$ cat src/rtl/midori_sbox_layer_ctrl_if.sv
// midori_sbox_layer_ctrl_if: host-side start/state-share bus of the S-box layer sequencer
interface midori_sbox_layer_ctrl_if;
    logic        start;
    logic [63:0] s1_in, s2_in, s3_in;
    logic [63:0] s1_out, s2_out, s3_out;
    logic        busy, done;
    modport master(output start, s1_in, s2_in, s3_in, input s1_out, s2_out, s3_out, busy, done);
    modport slave(input start, s1_in, s2_in, s3_in, output s1_out, s2_out, s3_out, busy, done);
endinterface

$ cat src/rtl/midori_sbox_layer_ctrl.sv
// midori_sbox_layer_ctrl: streams three 64-bit shares nibble-by-nibble through a shared TI S-box core
module midori_sbox_layer_ctrl #(
    parameter int SB_LAT = 3
) (
    input  logic                           clk,
    input  logic                           rst,
    midori_sbox_layer_ctrl_if.slave        bus,
    output logic [3:0]                     sb_x1,
    output logic [3:0]                     sb_x2,
    output logic [3:0]                     sb_x3,
    output logic                           sb_en,
    input  logic [3:0]                     sb_y1,
    input  logic [3:0]                     sb_y2,
    input  logic [3:0]                     sb_y3
);
    typedef enum logic [1:0] {IDLE, RUN, DONE} state_t;
    state_t      state_q, state_d;
    logic [4:0]  fc_q, fc_d;
    logic [3:0]  wc_q, wc_d;
    logic [63:0] s1_q, s1_d, s2_q, s2_d, s3_q, s3_d;
    logic        feed, wr;
    logic [5:0]  fpos, wpos;
    // nibble (15-n) starts at bit 4*(~n); feeding stops once fc reaches 16
    assign fpos = {~fc_q[3:0], 2'b00};
    assign wpos = {~wc_q, 2'b00};
    assign feed = (state_q == RUN) && !fc_q[4];
    generate
        if (SB_LAT == 0) begin : g_comb
            assign wr = feed;
        end else begin : g_pipe
            logic [SB_LAT-1:0] v_q, v_d;
            logic [SB_LAT:0]   v_all;
            assign v_all = {v_q, feed};
            assign wr    = v_all[SB_LAT];
            // valid shift register tracks which core output slots carry a fed nibble
            always_comb v_d = (state_q == RUN) ? v_all[SB_LAT-1:0] : '0;
            // valid register, cleared outside RUN so each layer starts empty
            always_ff @(posedge clk or posedge rst)
                if (rst) v_q <= '0;
                else     v_q <= v_d;
        end
    endgenerate
    // next-state: load on start outside RUN, otherwise advance feed and write-back
    always_comb begin
        state_d = state_q;
        fc_d    = fc_q;
        wc_d    = wc_q;
        s1_d    = s1_q;
        s2_d    = s2_q;
        s3_d    = s3_q;
        if (state_q != RUN) begin
            state_d = bus.start ? RUN : IDLE;
            if (bus.start) begin
                fc_d = '0;
                wc_d = '0;
                s1_d = bus.s1_in;
                s2_d = bus.s2_in;
                s3_d = bus.s3_in;
            end
        end else begin
            fc_d = feed ? fc_q + 5'd1 : fc_q;
            if (wr) begin
                s1_d[wpos +: 4] = sb_y1;
                s2_d[wpos +: 4] = sb_y2;
                s3_d[wpos +: 4] = sb_y3;
                wc_d            = wc_q + 4'd1;
                state_d         = (wc_q == 4'd15) ? DONE : RUN;
            end
        end
    end
    // state, counters and share registers
    always_ff @(posedge clk or posedge rst)
        if (rst) begin
            state_q <= IDLE;
            fc_q    <= '0;
            wc_q    <= '0;
            s1_q    <= '0;
            s2_q    <= '0;
            s3_q    <= '0;
        end else begin
            state_q <= state_d;
            fc_q    <= fc_d;
            wc_q    <= wc_d;
            s1_q    <= s1_d;
            s2_q    <= s2_d;
            s3_q    <= s3_d;
        end
    assign sb_x1      = feed ? s1_q[fpos +: 4] : '0;
    assign sb_x2      = feed ? s2_q[fpos +: 4] : '0;
    assign sb_x3      = feed ? s3_q[fpos +: 4] : '0;
    assign sb_en      = state_q == RUN;
    assign bus.busy   = state_q == RUN;
    assign bus.done   = state_q == DONE;
    assign bus.s1_out = s1_q;
    assign bus.s2_out = s2_q;
    assign bus.s3_out = s3_q;
endmodule

$ cat src/flat_wrapper.sv
// flat-port wrapper written by rule: the top's interface ports become plain ports
module midori_sbox_layer_ctrl_flat 
#(
    parameter int SB_LAT = 3
)
  (clk, rst, sb_x1, sb_x2, sb_x3, sb_en, sb_y1, sb_y2, sb_y3, bus_start, bus_s1_in, bus_s2_in, bus_s3_in, bus_s1_out, bus_s2_out, bus_s3_out, bus_busy, bus_done);
  midori_sbox_layer_ctrl_if bus_i ();
  input  logic clk;
  input  logic rst;
  output logic [3:0] sb_x1;
  output logic [3:0] sb_x2;
  output logic [3:0] sb_x3;
  output logic sb_en;
  input  logic [3:0] sb_y1;
  input  logic [3:0] sb_y2;
  input  logic [3:0] sb_y3;
  input wire logic [$bits(bus_i.start)-1:0] bus_start;
  input wire logic [$bits(bus_i.s1_in)-1:0] bus_s1_in;
  input wire logic [$bits(bus_i.s2_in)-1:0] bus_s2_in;
  input wire logic [$bits(bus_i.s3_in)-1:0] bus_s3_in;
  output wire logic [$bits(bus_i.s1_out)-1:0] bus_s1_out;
  output wire logic [$bits(bus_i.s2_out)-1:0] bus_s2_out;
  output wire logic [$bits(bus_i.s3_out)-1:0] bus_s3_out;
  output wire logic [$bits(bus_i.busy)-1:0] bus_busy;
  output wire logic [$bits(bus_i.done)-1:0] bus_done;
  assign bus_i.start = bus_start;
  assign bus_i.s1_in = bus_s1_in;
  assign bus_i.s2_in = bus_s2_in;
  assign bus_i.s3_in = bus_s3_in;
  assign bus_s1_out = bus_i.s1_out;
  assign bus_s2_out = bus_i.s2_out;
  assign bus_s3_out = bus_i.s3_out;
  assign bus_busy = bus_i.busy;
  assign bus_done = bus_i.done;
  midori_sbox_layer_ctrl #(.SB_LAT(SB_LAT)) u_core (.clk(clk), .rst(rst), .bus(bus_i), .sb_x1(sb_x1), .sb_x2(sb_x2), .sb_x3(sb_x3), .sb_en(sb_en), .sb_y1(sb_y1), .sb_y2(sb_y2), .sb_y3(sb_y3));
endmodule
$ cat config.mk
export PLATFORM = ihp-sg13g2
export DESIGN_NAME = midori_sbox_layer_ctrl_flat
export DESIGN_NICKNAME = d
export VERILOG_FILES = /design/src/rtl/midori_sbox_layer_ctrl_if.sv /design/src/rtl/midori_sbox_layer_ctrl.sv /design/src/flat_wrapper.sv
export SDC_FILE = /design/constraint.sdc
export NUM_CORES = 1
export LEC_CHECK = 0
export ABC_CLOCK_PERIOD_IN_PS = 4600
export BUFFER_PORTS_ARGS = -buffer_cell sg13g2_buf_2
export CAP_MARGIN = 10
export CORE_ASPECT_RATIO = 0.7
export CORE_UTILIZATION = 31
export DETAILED_ROUTE_END_ITERATION = 10
export PLACE_DENSITY = 0.61
export SLEW_MARGIN = 20
export SYNTH_ARGS = -nofsm -noshare
export SYNTH_HDL_FRONTEND = slang
export SYNTH_SLANG_ARGS = --single-unit
export TNS_END_PERCENT = 100
$ cat constraint.sdc
create_clock -name clk -period 4.6 [get_ports clk]
set_input_delay 0.69 -clock clk [delete_from_list [all_inputs] [get_ports clk]]
set_output_delay 0.69 -clock clk [all_outputs]
set_load 0.05 [all_outputs]
==> metrics, run 1 <==
Inserted Clock Buffers=31; slew margin rel.=78.7%; most frequent cell after synthesis=o21ai_1; critical path fanouts, max=8; cts-stage hold buffer count=0; Post-Synthesis Mean Instance Area=18.1 µm²; final weighted congestion of routability-driven global placement=0.617; die outline width=348 µm; peak supply drop=5950 µV; hold violation count in the final report=0; Worst Skew=0.0107 ns; main flop type after synthesis=dfrbpq_1; clk sink count=206; result of the run=finished clean; mean number of vias per cell=6.71; total number of yosys warnings=1; die area=0.0882 mm²; clock share of power=17.0%; number of antenna-violating nets in the routed design=0; pins over their fanout limit=0; most used standard cells in the synthesized netlist=o21ai_1, dfrbpq_1, mux2_1; vertical extent of the die=254 µm; clock latency reported for the late side of the worst-skew pair=0.26 ns; Setup crit start=u_core.fc_q[0]; GRT overflow=0; core box area=0.0672 mm²; number of detailed-route iterations in the first pass=5; detailed router's first-iteration violation count=813; critical path capture point=sb_x2[3]; launching point of the worst reg2reg path=u_core.wc_q[2]; signed area change from the synthesized netlist to the final layout=24.9%; fraction of the cycle the final worst path needs=59.9%; critical path endpoint category=output port; fraction of layout cells with a size suffix above 1=27.8%; Root Buffer Master=buf_16; endpoint of the lowest-slack register-to-register path=u_core.bus.s3_out[33]; pin count of the biggest net entering global routing=9; Internal=5940 µW; static power due to leakage=2.71 µW; TritonCTS clock tree=done; WHS=0.260 ns; combined global-route utilization of all metal layers=10.9%; Bufs on Longest Clock Path=3; vias in the first global route=11400; number of slew-limit violations in the final report=0; count of cells resized by post-cts repair=0; area share of the largest cell type after synthesis=47.6%; number of distinct library cells after synthesis=32; share of the yosys chip area belonging to registers=47.6%; final cell count without fillers=1660; Worst Reg2Reg Path Length in Cells=9; worst slack, placed=2.12 ns; minimum setup slack among reg-to-reg paths=2.38 ns; critical path class=register to output port; total DRC errors in the routed layout=0; minimum period implied by the final worst setup slack=2.76 ns; H-tree depth=2; actual transition at the worst max-transition pin=0.533 ns; combinational fraction of design power=41.6%; Synth Register Bits=206; number of tap cells inserted=0; top cell type by total area after synthesis=dfrbpq_1; setup TNS after final layout=0 ns; setup repair after global routing missed its margin=no; Routed WL per cell=46.3 µm; setup violation total in the final timing report=0; Worst EP arrival=2.07 ns; wire length of the first global-routing pass=105 mm; # placed instances=1626; power per cell area=360 mW/mm²; effective utilization at floorplan=31.5%; number of standard cells after synthesis=1172; post-detail-place hpwl=64.3 mm; max-capacitance violation count=0; Achievable Freq=0.363 GHz; delay of the slowest cell on the worst path=0.32 ns; port buffer count=413; cell types with the largest area share after synthesis=dfrbpq_1, mux2_1, o21ai_1; Min-Delay Path Class=register to register; post-layout net count=1866; CP most frequent cell=buf_1; required time worst endpoint=3.91 ns; number of vias after detailed routing=11100; Hold Crit Depth=1; sequential cell fraction of total power=41.4%; cell area after technology mapping=0.0212 mm²; wire length reported by the detailed router=76.8 mm; crit start category=register; sequence of cells on the critical path=buf_1, buf_1, buf_1, buf_1, mux4_1, a22oi_1, o21ai_1, buf_2; PnR worst setup slack=1.84 ns; CTS clk-pin slew, worst paths=0.03 ns; initial antenna violation count=0; Sw Pwr=3590 µW; highest-delay cell along the critical path=mux4_1; IO Count=414; Antenna Diode Count=0; buffer count from post-CTS setup fixing=0; sum of internal, switching and leakage power=9530 µW; Net Sw Frac=37.6%; synthesized net count=1379; Row Count=57
[flip-flops by register name, summed over array words and instances, names as in the netlist]
register,flops
u_core.bus.s1_out,64
u_core.bus.s2_out,64
u_core.bus.s3_out,64
u_core.fc_q,5
u_core.wc_q,4
u_core.g_pipe.v_q,3
u_core.state_q,2
[cells by family (layout without fill, tap and decap cells)]
family	after synthesis	count (layout)	synth area share, %
AO/OA/AOI/OAI	346	346	16.3
AND/OR/NAND/NOR	274	274	11.1
flip-flops	206	206	47.6
buffers and inverters	181	669	6.92
multiplexers	164	164	18.0
XOR/XNOR	1	1	0.0685
[placed cells by master (no fill, tap or decap), drive strengths merged]
master,netlist,final
mux4,42,42
nand3b,2,2
nor3,16,16
and4,1,1
nand2b,21,21
a21o,52,52
nor4,8,8
nand3,50,50
nor2b,13,13
nand4,6,6
and2,20,20
xor2,1,1
o21ai,219,219
or2,2,2
a22oi,63,63
mux2,122,122
nand2,116,116
inv,68,69
a221oi,1,1
nor2,19,19
dfrbpq,206,206
buf,113,600
a21oi,11,11
[metal layers]
metal / up-vias / GRT usage (%) / wire length, µm
Metal5: - / 0.0656 / 210
Metal3: 387 / 19.1 / 37100
Metal2: 5368 / 24.6 / 37300
Metal4: 15 / 0.303 / 2250
Metal1: 5363 / - / -
[through the flow]
| stage | util [%] | area, µm² |
|---|---|---|
| after global routing | 39.4 | 26500 |
| after floorplan | - | 21200 |
| final | 39.4 | 26500 |
| after detailed placement | 37.2 | 25000 |
| after global placement | 37.2 | 25000 |
| after CTS | 39.4 | 26500 |
[power by group through the flow]
stage	Sequential (µW)	Clock (µW)	Combinational, µW
floorplan	4760	0	1810
detailed placement	3950	0	3940
finish	3950	1620	3970
CTS	3940	1610	3950
global route	4000	1680	4160
global placement	3950	0	3910
[how the worst min path moves through the flow]
stage                                    start                   end  slack (ns)
final                     u_core.g_pipe.v_q[1]  u_core.g_pipe.v_q[2]        0.26
after global routing      u_core.g_pipe.v_q[1]  u_core.g_pipe.v_q[2]        0.26
after floorplan           u_core.g_pipe.v_q[0]  u_core.g_pipe.v_q[1]        0.24
after CTS                 u_core.g_pipe.v_q[1]  u_core.g_pipe.v_q[2]        0.26
after global placement    u_core.g_pipe.v_q[1]  u_core.g_pipe.v_q[2]        0.25
after detailed placement  u_core.g_pipe.v_q[1]  u_core.g_pipe.v_q[2]        0.25
[critical path: cells and delay by family, from the launching register on]
family	cells	cell delay, ns
DFF	1	0.19
muxes	1	0.32
AOI/OAI and AO/OA	2	0.20
buffers and inverters	5	1.09
[final cells by class]
cell class	count	area, µm²
clock buffer	33	1500
clock inverter	1	7.26
fill	4188	40700
inverter	68	372
multi-input combinational	785	9650
sequential	206	10100
timing repair buffer	567	4860
No activity file was read; power rests on OpenSTA's default activity.
==> inputs of run 2 (changes only) <==
--- a/config.mk
+++ b/config.mk
@@ -5,13 +5,13 @@
 export SDC_FILE = /design/constraint.sdc
 export NUM_CORES = 1
 export LEC_CHECK = 0
-export ABC_CLOCK_PERIOD_IN_PS = 4600
+export ABC_CLOCK_PERIOD_IN_PS = 2900
 export BUFFER_PORTS_ARGS = -buffer_cell sg13g2_buf_2
 export CAP_MARGIN = 10
 export CORE_ASPECT_RATIO = 0.7
 export CORE_UTILIZATION = 31
 export DETAILED_ROUTE_END_ITERATION = 10
-export PLACE_DENSITY = 0.61
+export PLACE_DENSITY = 0.59
 export SLEW_MARGIN = 20
 export SYNTH_ARGS = -nofsm -noshare
 export SYNTH_HDL_FRONTEND = slang
==> constraint.sdc (replaced) <==
create_clock -name clk -period 2.9 [get_ports clk]
set_input_delay 0.435 -clock clk [delete_from_list [all_inputs] [get_ports clk]]
set_output_delay 0.435 -clock clk [all_outputs]
set_load 0.05 [all_outputs]
==> run 2 against run 1 <==
  * Final cell count is 0.72% higher
  * Sequential share of layout area shrank 0.17 points
  * Die area unchanged
  * Non-clock buffer count increased by 12
  * Global-route usage up 0.053 points
  * Setup slack lost 1.4 ns
  * Utilization is 0.18 points higher
  * Final area rose by 0.45%
  * Clock-buffer cell count did not move
  * Via count decreased by 1.1%
  * Flip-flop and latch count unchanged
  * Largest cell class unchanged
  * Clock skew shrank 0.0050 ns
==> metrics, run 2 (synthesis results as in run 1) <==
clock latency reported for the late side of the worst-skew pair=0.25 ns (about the same); power per cell area=569 mW/mm² (+58%); Min-Delay Path Class=register to register; combined global-route utilization of all metal layers=11.0% (+0.053 points); actual transition at the worst max-transition pin=0.721 ns (+0.188 ns); slew margin rel.=71.3% (-7.5 points); core box area=0.0672 mm² (unchanged); # placed instances=1638 (+0.74%); count of cells resized by post-cts repair=0 (unchanged); Row Count=57 (unchanged); die area=0.0882 mm² (unchanged); number of fillers in the final layout=4252 (+1.5%); pin count of the biggest net entering global routing=9 (unchanged); combined buffer and inverter count along the critical path=2 (-3); buffer count from post-CTS setup fixing=0 (unchanged); critical path fanouts, max=6 (-2); vertical extent of the die=254 µm (unchanged); post-layout net count=1878 (+0.64%); final weighted congestion of routability-driven global placement=0.613 (-0.62%); Worst EP arrival=1.99 ns (-0.08 ns); sequence of cells on the critical path=buf_1, nor4_1, a22oi_1, o21ai_1, buf_2; Metal3 routed WL=37.5 mm (+1.3%); final cell count without fillers=1672 (+0.72%); detailed router's first-iteration violation count=732 (-10%); number of antenna-violating nets in the routed design=0 (unchanged); IO Count=414 (unchanged); TritonCTS clock tree=done; wire length of the first global-routing pass=105 mm (+0.21%); Root Buffer Master=buf_16; mean number of vias per cell=6.58 (-1.9%); die outline width=348 µm (unchanged); cts-stage hold buffer count=0 (unchanged); utilization of the core after routing=39.6% (+0.18 points); leading cell type in the layout, fill and taps excluded=buf_2; fraction of the cycle the final worst path needs=83.6%; fraction of layout cells with a size suffix above 1=28.3% (+0.52 points); max-capacitance violation count=0 (unchanged); effective utilization at floorplan=31.5% (unchanged); signed area change from the synthesized netlist to the final layout=25.4%; total Metal4 wirelength after detailed routing=2.42 mm (+7.8%); result of the run=finished clean; wire length reported by the detailed router=77.0 mm (+0.30%); critical path class=register to output port; GRT overflow=0 (unchanged); pins over their fanout limit=0 (unchanged); setup repair after global routing missed its margin=no; highest-delay cell along the critical path=nor4_1; setup violation total in the final timing report=0 (unchanged); setup TNS after final layout=0 ns (unchanged); total DRC errors in the routed layout=0 (unchanged); number of detailed-route iterations in the first pass=5 (unchanged); CTS clk-pin slew, worst paths=0.03 ns (about the same); WHS=0.259 ns (-0.00126 ns); H-tree depth=2 (unchanged); static power due to leakage=2.69 µW (-0.70%); initial antenna violation count=0 (unchanged); post-detail-place hpwl=64.6 mm (+0.47%); hold violation count in the final report=0 (unchanged); vias in the first global route=11500 (+0.82%); delay of the slowest cell on the worst path=0.65 ns (+0.33 ns); port buffer count=413 (unchanged); Bufs on Longest Clock Path=3 (unchanged); minimum period implied by the final worst setup slack=2.42 ns; number of tap cells inserted=0 (unchanged); Antenna Diode Count=0 (unchanged); Inserted Clock Buffers=31 (unchanged); peak supply drop=7100 µV (+19%); kind of cell adding the most delay to the critical path=simple AND/OR/NAND/NOR gates; Metal2 Routed Length=37.0 mm (-0.66%); critical path endpoint category=output port; number of vias after detailed routing=11000 (-1.1%); crit start category=register; leading cell types in the layout, fill and taps excluded=buf_2, o21ai_1, dfrbpq_1; required time worst endpoint=2.47 ns (-1.44 ns); number of slew-limit violations in the final report=0 (unchanged); Achievable Freq=0.413 GHz; PnR worst setup slack=0.477 ns (-1.37 ns); clk sink count=206 (unchanged); worst slack, placed=0.787 ns (-1.33 ns); Worst Skew=0.00564 ns (-0.00504 ns); Routed WL per cell=46.1 µm (-0.42%)
==> run 2: cell count changes in the layout (fill, tap and decap cells not counted) <==
cell / change
buf_4: +2
buf_2: +9
inv_1: -1
buf_1: +1
inv_2: +1
==> run 2: where the power goes <==
| group | switching, µW | internal, µW |
|---|---|---|
| Combinational | 3970 | 2360 |
| Clock | 909 | 1660 |
| Sequential | 801 | 5430 |
==> run 2: layout make-up <==
class	instances	area [µm²]	share of cell area (%)
Inverter	68	374	1.41
Sequential cell	206	10100	37.9
Clock inverter	1	7.26	0.0273
Timing Repair Buffer	579	4980	18.7
Clock buffer	33	1500	5.63
Multi-Input combinational cell	785	9650	36.3
==> run 2: worst paths after layout <==
check	from	to	slack, ns	depth (start not counted)
max	u_core.fc_q[3]	sb_x3[0]	0.48	5
min	u_core.g_pipe.v_q[1]	u_core.g_pipe.v_q[2]	0.26	1
max reg2reg	u_core.state_q[1]	u_core.bus.s2_out[54]	1.00	9
min reg2reg	u_core.g_pipe.v_q[1]	u_core.g_pipe.v_q[2]	0.26	1
max in group asynchronous	rst	u_core.bus.s2_out[55]	1.53	6
min in group asynchronous	rst	u_core.bus.s2_out[15]	0.60	3
==> run 2: per-stage QoR <==
stage          power (µW)  cell area [µm²]
6_report            15100            26600
5_1_grt             15700            26600
4_1_cts             15100            26600
3_5_place_dp        12600            25100
3_3_place_gp        12500            25100
2_1_floorplan       10400            21200
==> run 2: metal layers <==
metal / vias to the layer above / part of all wire, % / track usage [%]
Metal1: 5386 / - / -
Metal2: 5308 / 48 / 24.7
Metal4: 4 / 3.1 / 0.332
Metal5: - / 0.048 / 0
Metal3: 308 / 49 / 19.3
